--- src/rtl/calendar_pkg.sv ---
// Shared types, limits and the month-length helper for the calendar/alarm core.
//   alarm_state_t   : per-channel alarm state
//   days_in_month() : month length from month number (1..12) and leap flag
package calendar_pkg;

  typedef enum logic [1:0] {
    IDLE    = 2'd0,
    RINGING = 2'd1,
    SNOOZED = 2'd2
  } alarm_state_t;

  localparam logic [5:0] SEC_MAX  = 6'd59;
  localparam logic [5:0] MIN_MAX  = 6'd59;
  localparam logic [4:0] HRS_MAX  = 5'd23;
  localparam logic [2:0] DAY_SAT  = 3'd6;
  localparam logic [2:0] WKDAY_LO = 3'd1;
  localparam logic [2:0] WKDAY_HI = 3'd5;

  function automatic logic [4:0] days_in_month(input logic [3:0] month, input logic leap);
    case (month)
      4'd2:                      days_in_month = leap ? 5'd29 : 5'd28;
      4'd4, 4'd6, 4'd9, 4'd11:   days_in_month = 5'd30;
      default:                   days_in_month = 5'd31;
    endcase
  endfunction

endpackage

--- src/rtl/alarm_channel.sv ---
// One alarm channel: alarm time registers, ring/snooze state machine and the
// minute-boundary counter shared by the ringing and snoozed states.
// Ports:
//   clk_sys, rst_b       : clock, synchronous active-low reset
//   min_adv, hrs_adv     : advance this channel's alarm minute / hour (pre-qualified)
//   match                : alarm time reached on this minute boundary
//   min_tick             : minute boundary strobe
//   snooze, off          : user strobes (off wins)
//   enable               : channel enabled; low forces IDLE
//   alarm_min, alarm_hrs : alarm setting
//   ringing              : registered ringing flag
//
// state   | meaning
// IDLE    | waiting for a match
// RINGING | buzzing; cnt = minute boundaries left before self-clear
// SNOOZED | silent; cnt = minute boundaries left before re-ring
module alarm_channel
  import calendar_pkg::*;
#(
  parameter int SNOOZE_MIN = 9,
  parameter int RING_MIN   = 1
) (
  input  logic       clk_sys,
  input  logic       rst_b,
  input  logic       min_adv,
  input  logic       hrs_adv,
  input  logic       match,
  input  logic       min_tick,
  input  logic       snooze,
  input  logic       off,
  input  logic       enable,
  output logic [5:0] alarm_min,
  output logic [4:0] alarm_hrs,
  output logic       ringing
);

  localparam int CNT_MAX = (SNOOZE_MIN > RING_MIN) ? SNOOZE_MIN : RING_MIN;
  localparam int CNT_W   = (CNT_MAX < 1) ? 1 : $clog2(CNT_MAX + 1);
  localparam logic [CNT_W-1:0] RING_LD = CNT_W'(RING_MIN);
  localparam logic [CNT_W-1:0] SNZ_LD  = CNT_W'(SNOOZE_MIN);

  alarm_state_t     state;
  logic [CNT_W-1:0] cnt;

  always_ff @(posedge clk_sys) begin
    if (!rst_b) begin
      alarm_min <= '0;
      alarm_hrs <= '0;
      state     <= IDLE;
      cnt       <= '0;
      ringing   <= 1'b0;
    end else begin
      if (min_adv) alarm_min <= (alarm_min == MIN_MAX) ? 6'd0 : alarm_min + 6'd1;
      if (hrs_adv) alarm_hrs <= (alarm_hrs == HRS_MAX) ? 5'd0 : alarm_hrs + 5'd1;

      if (!enable) begin
        state   <= IDLE;
        ringing <= 1'b0;
      end else begin
        case (state)
          IDLE: begin
            if (match) begin
              state   <= RINGING;
              ringing <= 1'b1;
              cnt     <= RING_LD;
            end
          end
          RINGING: begin
            if (off) begin
              state   <= IDLE;
              ringing <= 1'b0;
            end else if (snooze) begin
              state   <= SNOOZED;
              ringing <= 1'b0;
              cnt     <= SNZ_LD;
            end else if (min_tick) begin
              // the boundary that would take the count to zero ends the ring
              if (cnt <= CNT_W'(1)) begin
                state   <= IDLE;
                ringing <= 1'b0;
              end else begin
                cnt <= cnt - CNT_W'(1);
              end
            end
          end
          SNOOZED: begin
            if (off) begin
              state <= IDLE;
            end else if (match || (min_tick && cnt <= CNT_W'(1))) begin
              state   <= RINGING;
              ringing <= 1'b1;
              cnt     <= RING_LD;
            end else if (min_tick) begin
              cnt <= cnt - CNT_W'(1);
            end
          end
          default: begin
            state   <= IDLE;
            ringing <= 1'b0;
          end
        endcase
      end
    end
  end

endmodule

--- src/rtl/calendar_alarm_core.sv ---
// Calendar (seconds..year, day-of-week, leap February) plus NUM_ALARMS alarm
// channels, all advanced by a one-second strobe on the system clock.
// Ports:
//   Clk, Reset                     : clock, synchronous active-low reset
//   Tick                           : one-second strobe
//   Timeset, Alarmset, Alarmsel    : mode levels and alarm select
//   Minadv..Yearadv                : one-cycle field advance strobes
//   Alarmon, Alarmwkday            : per-alarm enable / Mon-Fri-only
//   Snooze, Alarmoff               : strobes applied to every channel
//   Sec..Year                      : calendar fields
//   AlarmMin, AlarmHrs             : setting of alarm[Alarmsel]
//   Buzz, BuzzId                   : any ringing / lowest ringing index
module calendar_alarm_core
  import calendar_pkg::*;
#(
  parameter  int NUM_ALARMS = 2,
  parameter  int YEAR_MOD   = 100,
  parameter  int SNOOZE_MIN = 9,
  parameter  int RING_MIN   = 1,
  localparam int SEL_W      = (NUM_ALARMS > 1) ? $clog2(NUM_ALARMS) : 1,
  localparam int YR_W       = $clog2(YEAR_MOD)
) (
  input  logic                  Clk,
  input  logic                  Reset,
  input  logic                  Tick,
  input  logic                  Timeset,
  input  logic                  Alarmset,
  input  logic [SEL_W-1:0]      Alarmsel,
  input  logic                  Minadv,
  input  logic                  Hrsadv,
  input  logic                  Dayadv,
  input  logic                  Dateadv,
  input  logic                  Monthadv,
  input  logic                  Yearadv,
  input  logic [NUM_ALARMS-1:0] Alarmon,
  input  logic [NUM_ALARMS-1:0] Alarmwkday,
  input  logic                  Snooze,
  input  logic                  Alarmoff,
  output logic [5:0]            Sec,
  output logic [5:0]            Min,
  output logic [4:0]            Hrs,
  output logic [2:0]            Day,
  output logic [4:0]            Date,
  output logic [3:0]            Month,
  output logic [YR_W-1:0]       Year,
  output logic [5:0]            AlarmMin,
  output logic [4:0]            AlarmHrs,
  output logic                  Buzz,
  output logic [SEL_W-1:0]      BuzzId
);

  logic [4:0]      dim_cur, dim_new;
  logic            minute_tick, hour_tick, day_tick, month_tick, year_tick;
  logic [5:0]      sec_run, min_run;
  logic [4:0]      hrs_run, date_run, date_set;
  logic [2:0]      day_run;
  logic [3:0]      month_run, month_set;
  logic [YR_W-1:0] year_run, year_set, year_inc;

  assign dim_cur  = days_in_month(Month, Year[1:0] == 2'd0);
  assign year_inc = (Year == YR_W'(YEAR_MOD - 1)) ? '0 : Year + YR_W'(1);

  // carry chain for run mode; minute_tick is also the alarm minute boundary
  assign minute_tick = !Timeset && Tick && (Sec == SEC_MAX);
  assign hour_tick   = minute_tick && (Min == MIN_MAX);
  assign day_tick    = hour_tick && (Hrs == HRS_MAX);
  assign month_tick  = day_tick && (Date >= dim_cur);
  assign year_tick   = month_tick && (Month == 4'd12);

  assign sec_run   = Tick ? ((Sec == SEC_MAX) ? 6'd0 : Sec + 6'd1) : Sec;
  assign min_run   = minute_tick ? ((Min == MIN_MAX) ? 6'd0 : Min + 6'd1) : Min;
  assign hrs_run   = hour_tick ? ((Hrs == HRS_MAX) ? 5'd0 : Hrs + 5'd1) : Hrs;
  assign day_run   = day_tick ? ((Day == DAY_SAT) ? 3'd0 : Day + 3'd1) : Day;
  assign date_run  = day_tick ? (month_tick ? 5'd1 : Date + 5'd1) : Date;
  assign month_run = month_tick ? ((Month == 4'd12) ? 4'd1 : Month + 4'd1) : Month;
  assign year_run  = year_tick ? year_inc : Year;

  // set mode: each field wraps on its own; Date then clamps to the new month
  assign month_set = Monthadv ? ((Month == 4'd12) ? 4'd1 : Month + 4'd1) : Month;
  assign year_set  = Yearadv ? year_inc : Year;
  assign dim_new   = days_in_month(month_set, year_set[1:0] == 2'd0);

  always_comb begin
    date_set = Date;
    if (Dateadv) date_set = (Date >= dim_cur) ? 5'd1 : Date + 5'd1;
    if (date_set > dim_new) date_set = dim_new;
  end

  always_ff @(posedge Clk) begin
    if (!Reset) begin
      Sec   <= '0;
      Min   <= '0;
      Hrs   <= '0;
      Day   <= DAY_SAT;
      Date  <= 5'd1;
      Month <= 4'd1;
      Year  <= '0;
    end else if (Timeset) begin
      Sec   <= '0;
      if (Minadv) Min <= (Min == MIN_MAX) ? 6'd0 : Min + 6'd1;
      if (Hrsadv) Hrs <= (Hrs == HRS_MAX) ? 5'd0 : Hrs + 5'd1;
      if (Dayadv) Day <= (Day == DAY_SAT) ? 3'd0 : Day + 3'd1;
      Date  <= date_set;
      Month <= month_set;
      Year  <= year_set;
    end else begin
      Sec   <= sec_run;
      Min   <= min_run;
      Hrs   <= hrs_run;
      Day   <= day_run;
      Date  <= date_run;
      Month <= month_run;
      Year  <= year_run;
    end
  end

  logic [5:0]            alarm_min [NUM_ALARMS];
  logic [4:0]            alarm_hrs [NUM_ALARMS];
  logic [NUM_ALARMS-1:0] match, ring;
  logic                  wkday_next;

  assign wkday_next = (day_run >= WKDAY_LO) && (day_run <= WKDAY_HI);

  for (genvar i = 0; i < NUM_ALARMS; i++) begin : g_alarm
    logic sel_hit;
    assign sel_hit  = Alarmset && !Timeset && (Alarmsel == SEL_W'(i));
    // compare against the time the edge is about to show, so Buzz lands on xx:xx:00
    assign match[i] = minute_tick && Alarmon[i] &&
                      (alarm_min[i] == min_run) && (alarm_hrs[i] == hrs_run) &&
                      (!Alarmwkday[i] || wkday_next);

    alarm_channel #(
      .SNOOZE_MIN(SNOOZE_MIN),
      .RING_MIN  (RING_MIN)
    ) u_chan (
      .clk_sys  (Clk),
      .rst_b    (Reset),
      .min_adv  (sel_hit && Minadv),
      .hrs_adv  (sel_hit && Hrsadv),
      .match    (match[i]),
      .min_tick (minute_tick),
      .snooze   (Snooze),
      .off      (Alarmoff),
      .enable   (Alarmon[i]),
      .alarm_min(alarm_min[i]),
      .alarm_hrs(alarm_hrs[i]),
      .ringing  (ring[i])
    );
  end

  assign Buzz = |ring;

  always_comb begin
    AlarmMin = '0;
    AlarmHrs = '0;
    BuzzId   = '0;
    for (int i = 0; i < NUM_ALARMS; i++) begin
      if (Alarmsel == SEL_W'(i)) begin
        AlarmMin = alarm_min[i];
        AlarmHrs = alarm_hrs[i];
      end
    end
    for (int i = NUM_ALARMS - 1; i >= 0; i--) begin
      if (ring[i]) BuzzId = SEL_W'(i);
    end
  end

endmodule

--- config.mk ---
export PLATFORM = ihp-sg13g2
export DESIGN_NAME = calendar_alarm_core
export DESIGN_NICKNAME = d
export VERILOG_FILES = /design/src/rtl/calendar_pkg.sv /design/src/rtl/alarm_channel.sv /design/src/rtl/calendar_alarm_core.sv
export SDC_FILE = /design/constraint.sdc
export NUM_CORES = 1
export LEC_CHECK = 0
export CORE_MARGIN = 20
export CORE_UTILIZATION = 63
export CTS_BUF_LIST = sg13g2_buf_2 sg13g2_buf_4 sg13g2_buf_8
export CTS_CLUSTER_SIZE = 8
export DETAILED_ROUTE_END_ITERATION = 8
export DONT_BUFFER_PORTS = 1
export GPL_TIMING_DRIVEN = 0
export PLACE_DENSITY = 0.81
export SYNTH_ARGS = -nofsm -noshare
export SYNTH_HDL_FRONTEND = slang
export SYNTH_HIERARCHICAL = 1
export SYNTH_SLANG_ARGS = --single-unit
--- constraint.sdc ---
create_clock -name Clk -period 6.39 [get_ports Clk]
set_input_delay 0 -clock Clk [delete_from_list [all_inputs] [get_ports Clk]]
set_output_delay 0 -clock Clk [all_outputs]
set_load 0.01 [all_outputs]
==> impl_metrics.json, run 1 <==
{
  "ant_nets": 0,
  "taps": 0,
  "antenna_found_initial": 0,
  "routedWlPerCell_um": 25.0,
  "seq_area_um2": 3530,
  "reg2reg_depth": 15,
  "die_area_um2": 27200,
  "wl_um": 20600,
  "drv_fanout": 1,
  "violations": "fanout limit",
  "area_growth_pct": 13.6,
  "multi_input_area_um2": 5560,
  "clkLatencyLatePin_ps": 330,
  "clockBufferDepth": 2,
  "rows": 32,
  "critical_path_class": "reg2reg",
  "fillerInstances": 713,
  "min_period_ps": 2970,
  "clk_pin_slew_ps": 30,
  "grt-ovfl-total": 0,
  "cts_tree": "built",
  "ys_ff_latch": 72,
  "dr_total_vias": 5285,
  "setup_viol": 0,
  "hold_class": "in2reg",
  "cts_buffers": 17,
  "endpoint_kind": "register",
  "tightest_slew_ps": 612,
  "utilization": 0.742,
  "avgSynthCellArea_um2": 14.2,
  "power.static_leakage_nw": 300,
  "h-tree-depth": 4,
  "drtIter0Drc": 380,
  "hold_buffers": 13,
  "cts_resized": 0,
  "netlist_instances": 691,
  "via_per_inst": 6.41,
  "max_cap_viol_count": 0,
  "final_hold_viol_count": 0,
  "dpl.hpwl_um": 16000,
  "stdcell_count": 824,
  "clock_skew_ps": 6.73,
  "drive_gt1_frac": 0.0704,
  "seq_area_frac_synth": 0.359,
  "ys.flop_type": "dfrbpq_1",
  "gp_congestion": 0.522,
  "outcome": "finished, violations left",
  "drc_errors": 0,
  "grt_start_max_net_pins": 17,
  "io_buffers": 0,
  "initial_core_util": 0.653,
  "cts_setup_buffers": 0,
  "power.density_nw_per_um2": 92.0,
  "cp_max_fo": 8,
  "startpoint_type": "register",
  "r2r-end": "g_alarm[0].u_chan/cnt[0]",
  "hold_end": "g_alarm[0].u_chan/state[0]",
  "cts_sinks": 72,
  "required_ps": 6600,
  "ios": 67,
  "grt_pass1_wl_um": 32400,
  "yosys_warnings": 5,
  "core-area_um2": 15000,
  "max_freq_mhz": 337,
  "die_x_um": 165,
  "grtUsageTotal": 0.105,
  "rsz0062_at_grt": "no",
  "ys_types": 42,
  "cp_data_arrival_time_ps": 3180,
  "p_total_mw": 1.03,
  "r2r_start": "Min[0]",
  "fin_tns_setup_ps": 0,
  "dp.cells": 786,
  "relSlewSlack": 0.756,
  "num_antenna_cells": 0,
  "rrSetupSlack_ps": 3420,
  "clockRootBuffer": "buf_4",
  "syn-cell-area_um2": 9820,
  "drt_pass1_iterations": 5,
  "holdPathStages": 5,
  "slew_violations": 0,
  "ir_worst_vdd_uv": 2530,
  "hold_start": "Snooze",
  "die_h_um": 165,
  "period_share": 0.464,
  "nets": 836,
  "grt_pass1_vias": 4930
}
[kinds of logic (layout without fill, tap and decap cells)]
kind of cell,after synthesis,count (layout),share of synthesized area
AND/OR/NAND/NOR,322,322,0.307
AO/OA/AOI/OAI,160,160,0.166
buffers and inverters,77,141,0.0723
flip-flops,72,72,0.359
XOR/XNOR,38,38,0.0562
multiplexers,19,19,0.0371
other,3,72,0.00222
[worst max-delay path by stage]
stage	from	to	slack [ps]
global placement	Sec[0]	g_alarm[0].u_chan/cnt[0]	3210
floorplan	Sec[2]	g_alarm[0].u_chan/cnt[1]	3790
CTS	Min[0]	g_alarm[0].u_chan/cnt[0]	3450
finish	Min[0]	g_alarm[0].u_chan/cnt[0]	3420
global route	Min[0]	g_alarm[0].u_chan/cnt[2]	3180
detailed placement	Min[0]	g_alarm[0].u_chan/cnt[1]	3480
[through the flow]
step / cell area, um2 / setup slack, ps / hold WS [ps]
after CTS: 11200 / 3450 / 8.21
after global routing: 11200 / 3180 / 21.9
final: 11200 / 3420 / 24.8
after detailed placement: 10500 / 3480 / 71.5
after global placement: 10300 / 3210 / 72.4
after floorplan: 10300 / 3790 / 58.7
[per-layer routing]
layer   wire [um]  vias up  share of wire  global-route usage
Metal5         43        -         0.0021                   0
Metal2      10700     2396           0.52               0.274
Metal3       8820      223           0.43               0.158
Metal1          -     2662              -                   -
Metal4       1060        4          0.052             0.00102
[layout make-up]
type	instances	share of cell area
Inverter	33	0.0161
Multi-Input combinational cell	539	0.498
Clock buffer	17	0.0351
Timing Repair Buffer	39	0.0359
Tie cell	72	0.0468
Buffer	44	0.0475
Clock inverter	8	0.00390
Sequential cell	72	0.316
[layout by cell type (no fill, tap or decap), types with 13 or more instances in the layout]
master         Yosys  final
dfrbpq_1          72     72
nor3_1            26     26
mux2_1            18     18
nand2_1           52     52
nand2b_1          16     16
tiehi              3     72
buf_8              9     25
and2_1            25     25
dlygate4sd3_1      0     13
and3_1            17     17
o21ai_1           59     59
inv_1             33     41
buf_1             21     47
nor2_1            53     53
nand3_1           40     40
nand4_1           15     15
a21o_1            21     21
a21oi_1           55     55
xor2_1            17     17
nor2b_1           24     24
xnor2_1           21     21
[report_power, final]
part           switching [mW]  total, mW  internal (mW)
clock network           0.128      0.320          0.192
registers             0.00690      0.624          0.618
logic                  0.0471     0.0814         0.0342
[flip-flops by register name (all words and copies together), names as in the netlist]
name and count:
Year 7, g_alarm.u_chan/state 4, Hrs 5, Sec 6, g_alarm.u_chan/cnt 8, Day 3, g_alarm.u_chan/alarm_min 12, g_alarm.u_chan/ringing 2
Min 6, Month 4, g_alarm.u_chan/alarm_hrs 10, Date 5
[synth_stat cells (9+ instances only)]
master / number / area [um2]
nor2b_1: 24 / 218
xnor2_1: 21 / 305
a22oi_1: 9 / 97.6
xor2_1: 17 / 247
a221oi_1: 10 / 145
nand2_1: 52 / 377
nand3b_1: 10 / 127
dfrbpq_1: 72 / 3530
a21o_1: 21 / 267
and3_1: 17 / 216
inv_1: 33 / 180
and2_1: 25 / 227
buf_8: 9 / 212
nor3_1: 26 / 236
a21oi_1: 55 / 499
buf_1: 21 / 152
o21ai_1: 59 / 535
nand4_1: 15 / 163
nand3_1: 40 / 363
or2_1: 10 / 90.7
nor2_1: 53 / 385
nand2b_1: 16 / 145
mux2_1: 18 / 327
[worst max-delay path: stages (launching register included)]
cell,delay [ps]
dfrbpq_1,230
buf_8,100
buf_1,160
nand3b_1,240
nor4_2,320
and4_1,230
buf_2,120
nor4_1,70
o21ai_1,120
o21ai_1,70
nor4_1,480
nor2_1,110
a22oi_1,160
nand4_1,230
nand2b_1,80
and3_1,120
Power figures use the tool's default switching activity.
==> run 2, diff against run 1 <==
Settings changed: ABC_AREA from default to 1, CORE_UTILIZATION 63 to 59, PLACE_DENSITY 0.81 to 0.8.
Clock period 6.39 ns to 2.6 ns, I/O delays scaled along.
==> run 2 against run 1 <==
Global-route usage shrank 1.2 points. Sequential share of layout area grew 2.9 points. Non-clock buffer count shrank 35. The run still ends with fanout limit unresolved. Cell count grew 0.12%. Largest power group unchanged. Cell area shrank 8.4%. Synthesized cell count grew 0.87%. Utilization shrank 2.9 points. Via count shrank 9.0%.
==> impl_metrics.json, run 2 <==
{
  "r2r_start": "Min[1]",
  "timing.final.ws_setup_ps": 199,
  "dp.cells": 777,
  "outcome": "finished, violations left",
  "drc_errors": 0,
  "die_area_um2": 26400,
  "startpoint_type": "register",
  "pre_cts_ws_ps": 136,
  "max_freq_mhz": 417,
  "dr_total_vias": 4810,
  "min_period_ps": 2400,
  "grt_start_max_net_pins": 17,
  "via_per_inst": 5.83,
  "clk_pin_slew_ps": 30,
  "ys.flop_type": "dfrbpq_1",
  "cpLargestDelayFamily": "simple AND/OR/NAND/NOR gates",
  "die_x_um": 163,
  "wl_um": 17700,
  "ir_worst_vdd_uv": 6850,
  "yosys_warnings": 5,
  "drt_pass1_iterations": 4,
  "power.static_leakage_nw": 307,
  "synth_top_area_frac": 0.398,
  "cp_data_arrival_time_ps": 2610,
  "clkLatencyLatePin_ps": 330,
  "slew_violations": 0,
  "mostFrequentLayoutCell": "nand2_1",
  "cts_tree": "built",
  "critical_path_class": "reg2reg",
  "synth_area_leader_cell": "dfrbpq_1",
  "clockRootBuffer": "buf_4",
  "ant_nets": 0,
  "core-area_um2": 14300,
  "rrSetupSlack_ps": 200,
  "power.density_nw_per_um2": 248,
  "num_antenna_cells": 0,
  "hold_end": "Date[2]",
  "nets": 837,
  "cp_slowest_cell": "dfrbpq_1",
  "hold_start": "Dateadv",
  "setup_viol": 0,
  "yosys.cell_count.top_type": "nand2_1",
  "cts_sinks": 72,
  "final_hold_viol_count": 0,
  "drv_fanout": 1,
  "stdcell_count": 825,
  "largest_register": "g_alarm.u_chan/alarm_min",
  "area_growth_pct": 15.2,
  "taps": 0,
  "grt-ovfl-total": 0,
  "tightest_slew_ps": 302,
  "h-tree-depth": 4,
  "rows": 31,
  "fin_tns_setup_ps": 0,
  "rsz0062_at_grt": "no",
  "die_h_um": 163,
  "clock_skew_ps": 7.74,
  "reg2reg_depth": 22,
  "antenna_found_initial": 0,
  "synth_common_cells": "nand2_1 (114), inv_1 (96), nor2_1 (80)",
  "drtIter0Drc": 265,
  "largest_register_ff_count": 12,
  "initial_core_util": 0.618,
  "ys_ff_latch": 72,
  "period_share": 0.923,
  "io_buffers": 0,
  "routedWlPerCell_um": 21.4,
  "gp_congestion": 0.516,
  "syn-cell-area_um2": 8870,
  "critPathBufInv": 4,
  "crit_chain": "nand2_2 > nor2_2 > nand2_2 > nor2_2 > nand2_2 > buf_4 > buf_2 > xor2_1 > inv_1 > a21oi_1 > nand2_1 > nor3_1 > nand2b_1 > nor2_1 > inv_1 > a21oi_1 > nand2_1 > nor2_2 > nand2_2 > nand2_1 > nand2_1 > nor2b_2",
  "relSlewSlack": 0.880,
  "largestRegisters": "g_alarm.u_chan/alarm_min (12), g_alarm.u_chan/alarm_hrs (10), g_alarm.u_chan/cnt (8)",
  "required_ps": 2810,
  "avgSynthCellArea_um2": 12.7,
  "grtUsageTotal": 0.0923,
  "hold_class": "in2reg",
  "clockBufferDepth": 2,
  "ios": 67,
  "synth_area_leaders": "dfrbpq_1 (40%), nand2_1 (9.3%), a21oi_1 (7.4%)",
  "layout_common_cells": "nand2_1 (114), inv_1 (104), nor2_1 (80)",
  "cts_buffers": 17,
  "cpPeakStageDelay_ps": 280,
  "violations": "fanout limit",
  "seq_area_frac_synth": 0.398,
  "r2r-end": "g_alarm[0].u_chan/cnt[1]",
  "endpoint_kind": "register",
  "dpl.hpwl_um": 13700,
  "ys_types": 33,
  "netlist_instances": 697,
  "cp_max_fo": 8,
  "utilization": 0.712,
  "drive_gt1_frac": 0.0776,
  "holdPathStages": 5,
  "grt_pass1_wl_um": 28300,
  "grt_pass1_vias": 4517,
  "max_cap_viol_count": 0
}
## run 2: final cells by class
type / instances / area [um2]
clock buffer: 17 / 392
inverter: 103 / 581
clock inverter: 8 / 43.5
multi-input combinational: 505 / 4610
timing repair buffer: 34 / 412
sequential: 72 / 3530
tie: 72 / 523
buffer: 14 / 129
fill: 694 / 4120
## run 2: logic make-up after synthesis
kind of cell | Yosys count | synth area share
buffers and inverters | 117 | 0.0800
AOI/OAI and AO/OA | 127 | 0.135
and+or+nand+nor | 341 | 0.323
xor gates and xnor gates | 33 | 0.0540
muxes | 4 | 0.00818
DFF | 72 | 0.398
other | 3 | 0.00246
## run 2: power breakdown
| group | internal (mW) | switching (mW) |
|---|---|---|
| Clock | 0.472 | 0.313 |
| Combinational | 0.0744 | 0.121 |
| Sequential | 1.53 | 0.0285 |
## run 2: metrics by stage
stage,hold WS (ps),power [mW],cell area [um2]
5_1_grt,24.0,2.63,10200
3_3_place_gp,96.6,1.73,9370
2_1_floorplan,85.8,1.69,9370
4_1_cts,5.20,2.54,10200
6_report,18.3,2.54,10200
3_5_place_dp,99.9,1.74,9450
## run 2: worst max path at each step
stage / from / end / slack [ps] / cells past startpoint
finish: Min[1] / g_alarm[0].u_chan/cnt[1] / 200 / 22
global route: Sec[3] / g_alarm[0].u_chan/cnt[1] / 20 / 22
CTS: Min[0] / g_alarm[1].u_chan/cnt[1] / 110 / 21
detailed placement: Min[0] / g_alarm[1].u_chan/cnt[1] / 140 / 21
global placement: Sec[0] / g_alarm[1].u_chan/cnt[1] / 310 / 19
floorplan: Sec[4] / g_alarm[0].u_chan/cnt[1] / 710 / 19
## run 2: routing by layer
| layer | GRT usage | vias up | routed length (um) |
|---|---|---|---|
| Metal1 | - | 2480 | - |
| Metal2 | 0.235 | 2148 | 9040 |
| Metal3 | 0.144 | 182 | 7650 |
| Metal4 | 0.00104 | 0 | 985 |
| Metal5 | 0 | - | 0 |
## run 2: what timing repair did
action / in CTS / in global routing
setup endpoints to repair: 0 / 8
gates resized for setup: 0 / 2
hold buffers: 18 / 0
hold endpoints to repair: 56 / 0
setup buffers: 0 / 3
## run 2: worst min-delay path, delay by kind of cell
family          cells  cell delay (ps)
compound gates      2              130
buf+inv             1               60
simple gates        2              120
==> run 3, diff against run 2 <==
Settings changed: BUFFER_PORTS_ARGS from default to -buffer_cell sg13g2_buf_2, CAP_MARGIN from default to 15, CORE_UTILIZATION 59 to 54, DONT_BUFFER_PORTS 1 to default, PLACE_DENSITY 0.8 to 0.79.
==> run 3 against run 2 <==
The flow still finishes with violations (fanout limit). Clock skew is 3.9 ps lower. Sequential power hardly changed. Cell area is 5.7% higher. Die area is 6.9% higher. Sequential cell count stayed put. Routed wire length is 0.46% higher. First-iteration DRC count is 17% higher.
==> impl_metrics.json, run 3 (synthesis results as in run 2) <==
{
  "wl_um": 17800,
  "max_freq_mhz": 413,
  "outcome": "finished, violations left",
  "drive_gt1_frac": 0.151,
  "fillerInstances": 830,
  "grt_pass1_wl_um": 28300,
  "largest_register_ff_count": 12,
  "cts_sinks": 72,
  "hold_class": "in2reg",
  "io_buffers": 65,
  "r2r-end": "g_alarm[0].u_chan/state[0]",
  "die_area_um2": 28300,
  "drc_errors": 0,
  "wl_metal3_um": 7520,
  "required_ps": 2820,
  "grt_start_max_net_pins": 17,
  "core-area_um2": 15900,
  "hold_end": "Sec[0]",
  "clock_skew_ps": 3.84,
  "largestRegisters": "g_alarm.u_chan/alarm_min (12), g_alarm.u_chan/alarm_hrs (10), g_alarm.u_chan/cnt (8)",
  "setup_viol": 0,
  "startpoint_type": "register",
  "hold_start": "Timeset",
  "slew_violations": 0,
  "period_share": 0.930,
  "die_x_um": 168,
  "drt_pass1_iterations": 5,
  "grt-ovfl-total": 0,
  "dpl.hpwl_um": 13800,
  "final_hold_viol_count": 0,
  "h-tree-depth": 4,
  "cp_data_arrival_time_ps": 2640,
  "power.density_nw_per_um2": 237,
  "clk_pin_slew_ps": 30,
  "clkLatencyLatePin_ps": 330,
  "metal4WireLength_um": 828,
  "area_growth_pct": 21.8,
  "worst_hold_slack_ps": 14.4,
  "largest_register": "g_alarm.u_chan/alarm_min",
  "tightest_slew_ps": 282,
  "initial_core_util": 0.557,
  "clockBufferDepth": 2,
  "die_h_um": 168,
  "max_cap_viol_count": 0,
  "nets": 902,
  "grt_pass1_vias": 4728,
  "dpl_cell_area_um2": 10100,
  "wl_metal2_um": 9390,
  "rrSetupSlack_ps": 180,
  "via_per_inst": 5.59,
  "num_antenna_cells": 0,
  "drv_fanout": 1,
  "dr_total_vias": 4979,
  "antenna_found_initial": 0,
  "taps": 0,
  "cts_tree": "built",
  "routedWlPerCell_um": 20.0,
  "reg2reg_depth": 20,
  "r2r_start": "Min[0]",
  "rsz0062_at_grt": "yes",
  "holdPathStages": 4,
  "ir_worst_vdd_uv": 3240,
  "ant_nets": 0,
  "layout_common_cells": "nand2_1 (114), inv_1 (103), nor2_1 (79)",
  "ios": 67,
  "critical_path_class": "reg2reg",
  "rows": 33,
  "cp_max_fo": 8,
  "min_period_ps": 2420,
  "top_layer": "Metal5",
  "cts_buffers": 17,
  "postLayoutCellArea_um2": 10800,
  "relSlewSlack": 0.887,
  "endpoint_kind": "register",
  "stdcell_count": 890,
  "dp.cells": 844,
  "gp_congestion": 0.507,
  "violations": "fanout limit",
  "mostFrequentLayoutCell": "nand2_1",
  "drtIter0Drc": 310,
  "power.static_leakage_nw": 370,
  "clockRootBuffer": "buf_4",
  "grtUsageTotal": 0.0850,
  "fin_tns_setup_ps": 0
}
run 3: critical path, cell delays in order, from the launching register on:
cell and delay, ps:
dfrbpq_2 200, buf_8 90, nand2_2 60, nor2_2 90, nand2_2 70, nor2_2 80, nand2_2 60, buf_4 80
buf_2 120, o21ai_1 240, inv_1 80, a221oi_1 180, nand2_1 130, nor2_2 90, inv_2 50, nand2_1 50
nand2_1 70, inv_1 50, nand3_1 80, a21oi_1 70, dlygate4sd3_1 370
run 3: how the worst max path moves through the flow:
stage	startpoint	end	slack (ps)	depth (start not counted)
floorplan	Sec[4]	g_alarm[0].u_chan/cnt[1]	710	19
global placement	Min[0]	g_alarm[1].u_chan/cnt[1]	340	20
detailed placement	Min[0]	g_alarm[1].u_chan/cnt[1]	160	21
CTS	Sec[4]	g_alarm[0].u_chan/state[0]	30	19
global route	Min[0]	g_alarm[1].u_chan/cnt[1]	-10	20
finish	Min[0]	g_alarm[0].u_chan/state[0]	180	20
run 3: per-layer routing:
metal | track usage | vias to the layer above
Metal5 | 0 | -
Metal4 | 0.00226 | 2
Metal3 | 0.127 | 158
Metal2 | 0.222 | 2207
Metal1 | - | 2612
run 3: cell type report:
| type | instances | area [um2] | share of cell area |
|---|---|---|---|
| Clock inverter | 8 | 43.5 | 0.00403 |
| Timing Repair Buffer | 99 | 985 | 0.0912 |
| Multi-Input combinational cell | 505 | 4610 | 0.427 |
| Clock buffer | 17 | 392 | 0.0363 |
| Buffer | 14 | 129 | 0.0119 |
| Inverter | 103 | 582 | 0.0539 |
| Sequential cell | 72 | 3530 | 0.327 |
| Tie cell | 72 | 523 | 0.0484 |
run 3: power breakdown:
group / internal (mW) / switching (mW)
clock network: 0.473 / 0.319
logic: 0.0895 / 0.135
registers: 1.53 / 0.0192
run 3: what timing repair did:
action,in CTS,in global routing
setup endpoints to repair,0,12
hold endpoints to repair,21,0
hold buffers,16,0
resized for setup,0,6
setup buffers,0,5
run 3: through the flow:
step | setup slack, ps | utilization | power [mW]
6_report | 181 | 0.678 | 2.56
5_1_grt | -12.2 | 0.678 | 2.65
3_5_place_dp | 158 | 0.631 | 1.77
3_3_place_gp | 344 | 0.625 | 1.76
2_1_floorplan | 715 | - | 1.69
4_1_cts | 33.7 | 0.675 | 2.58
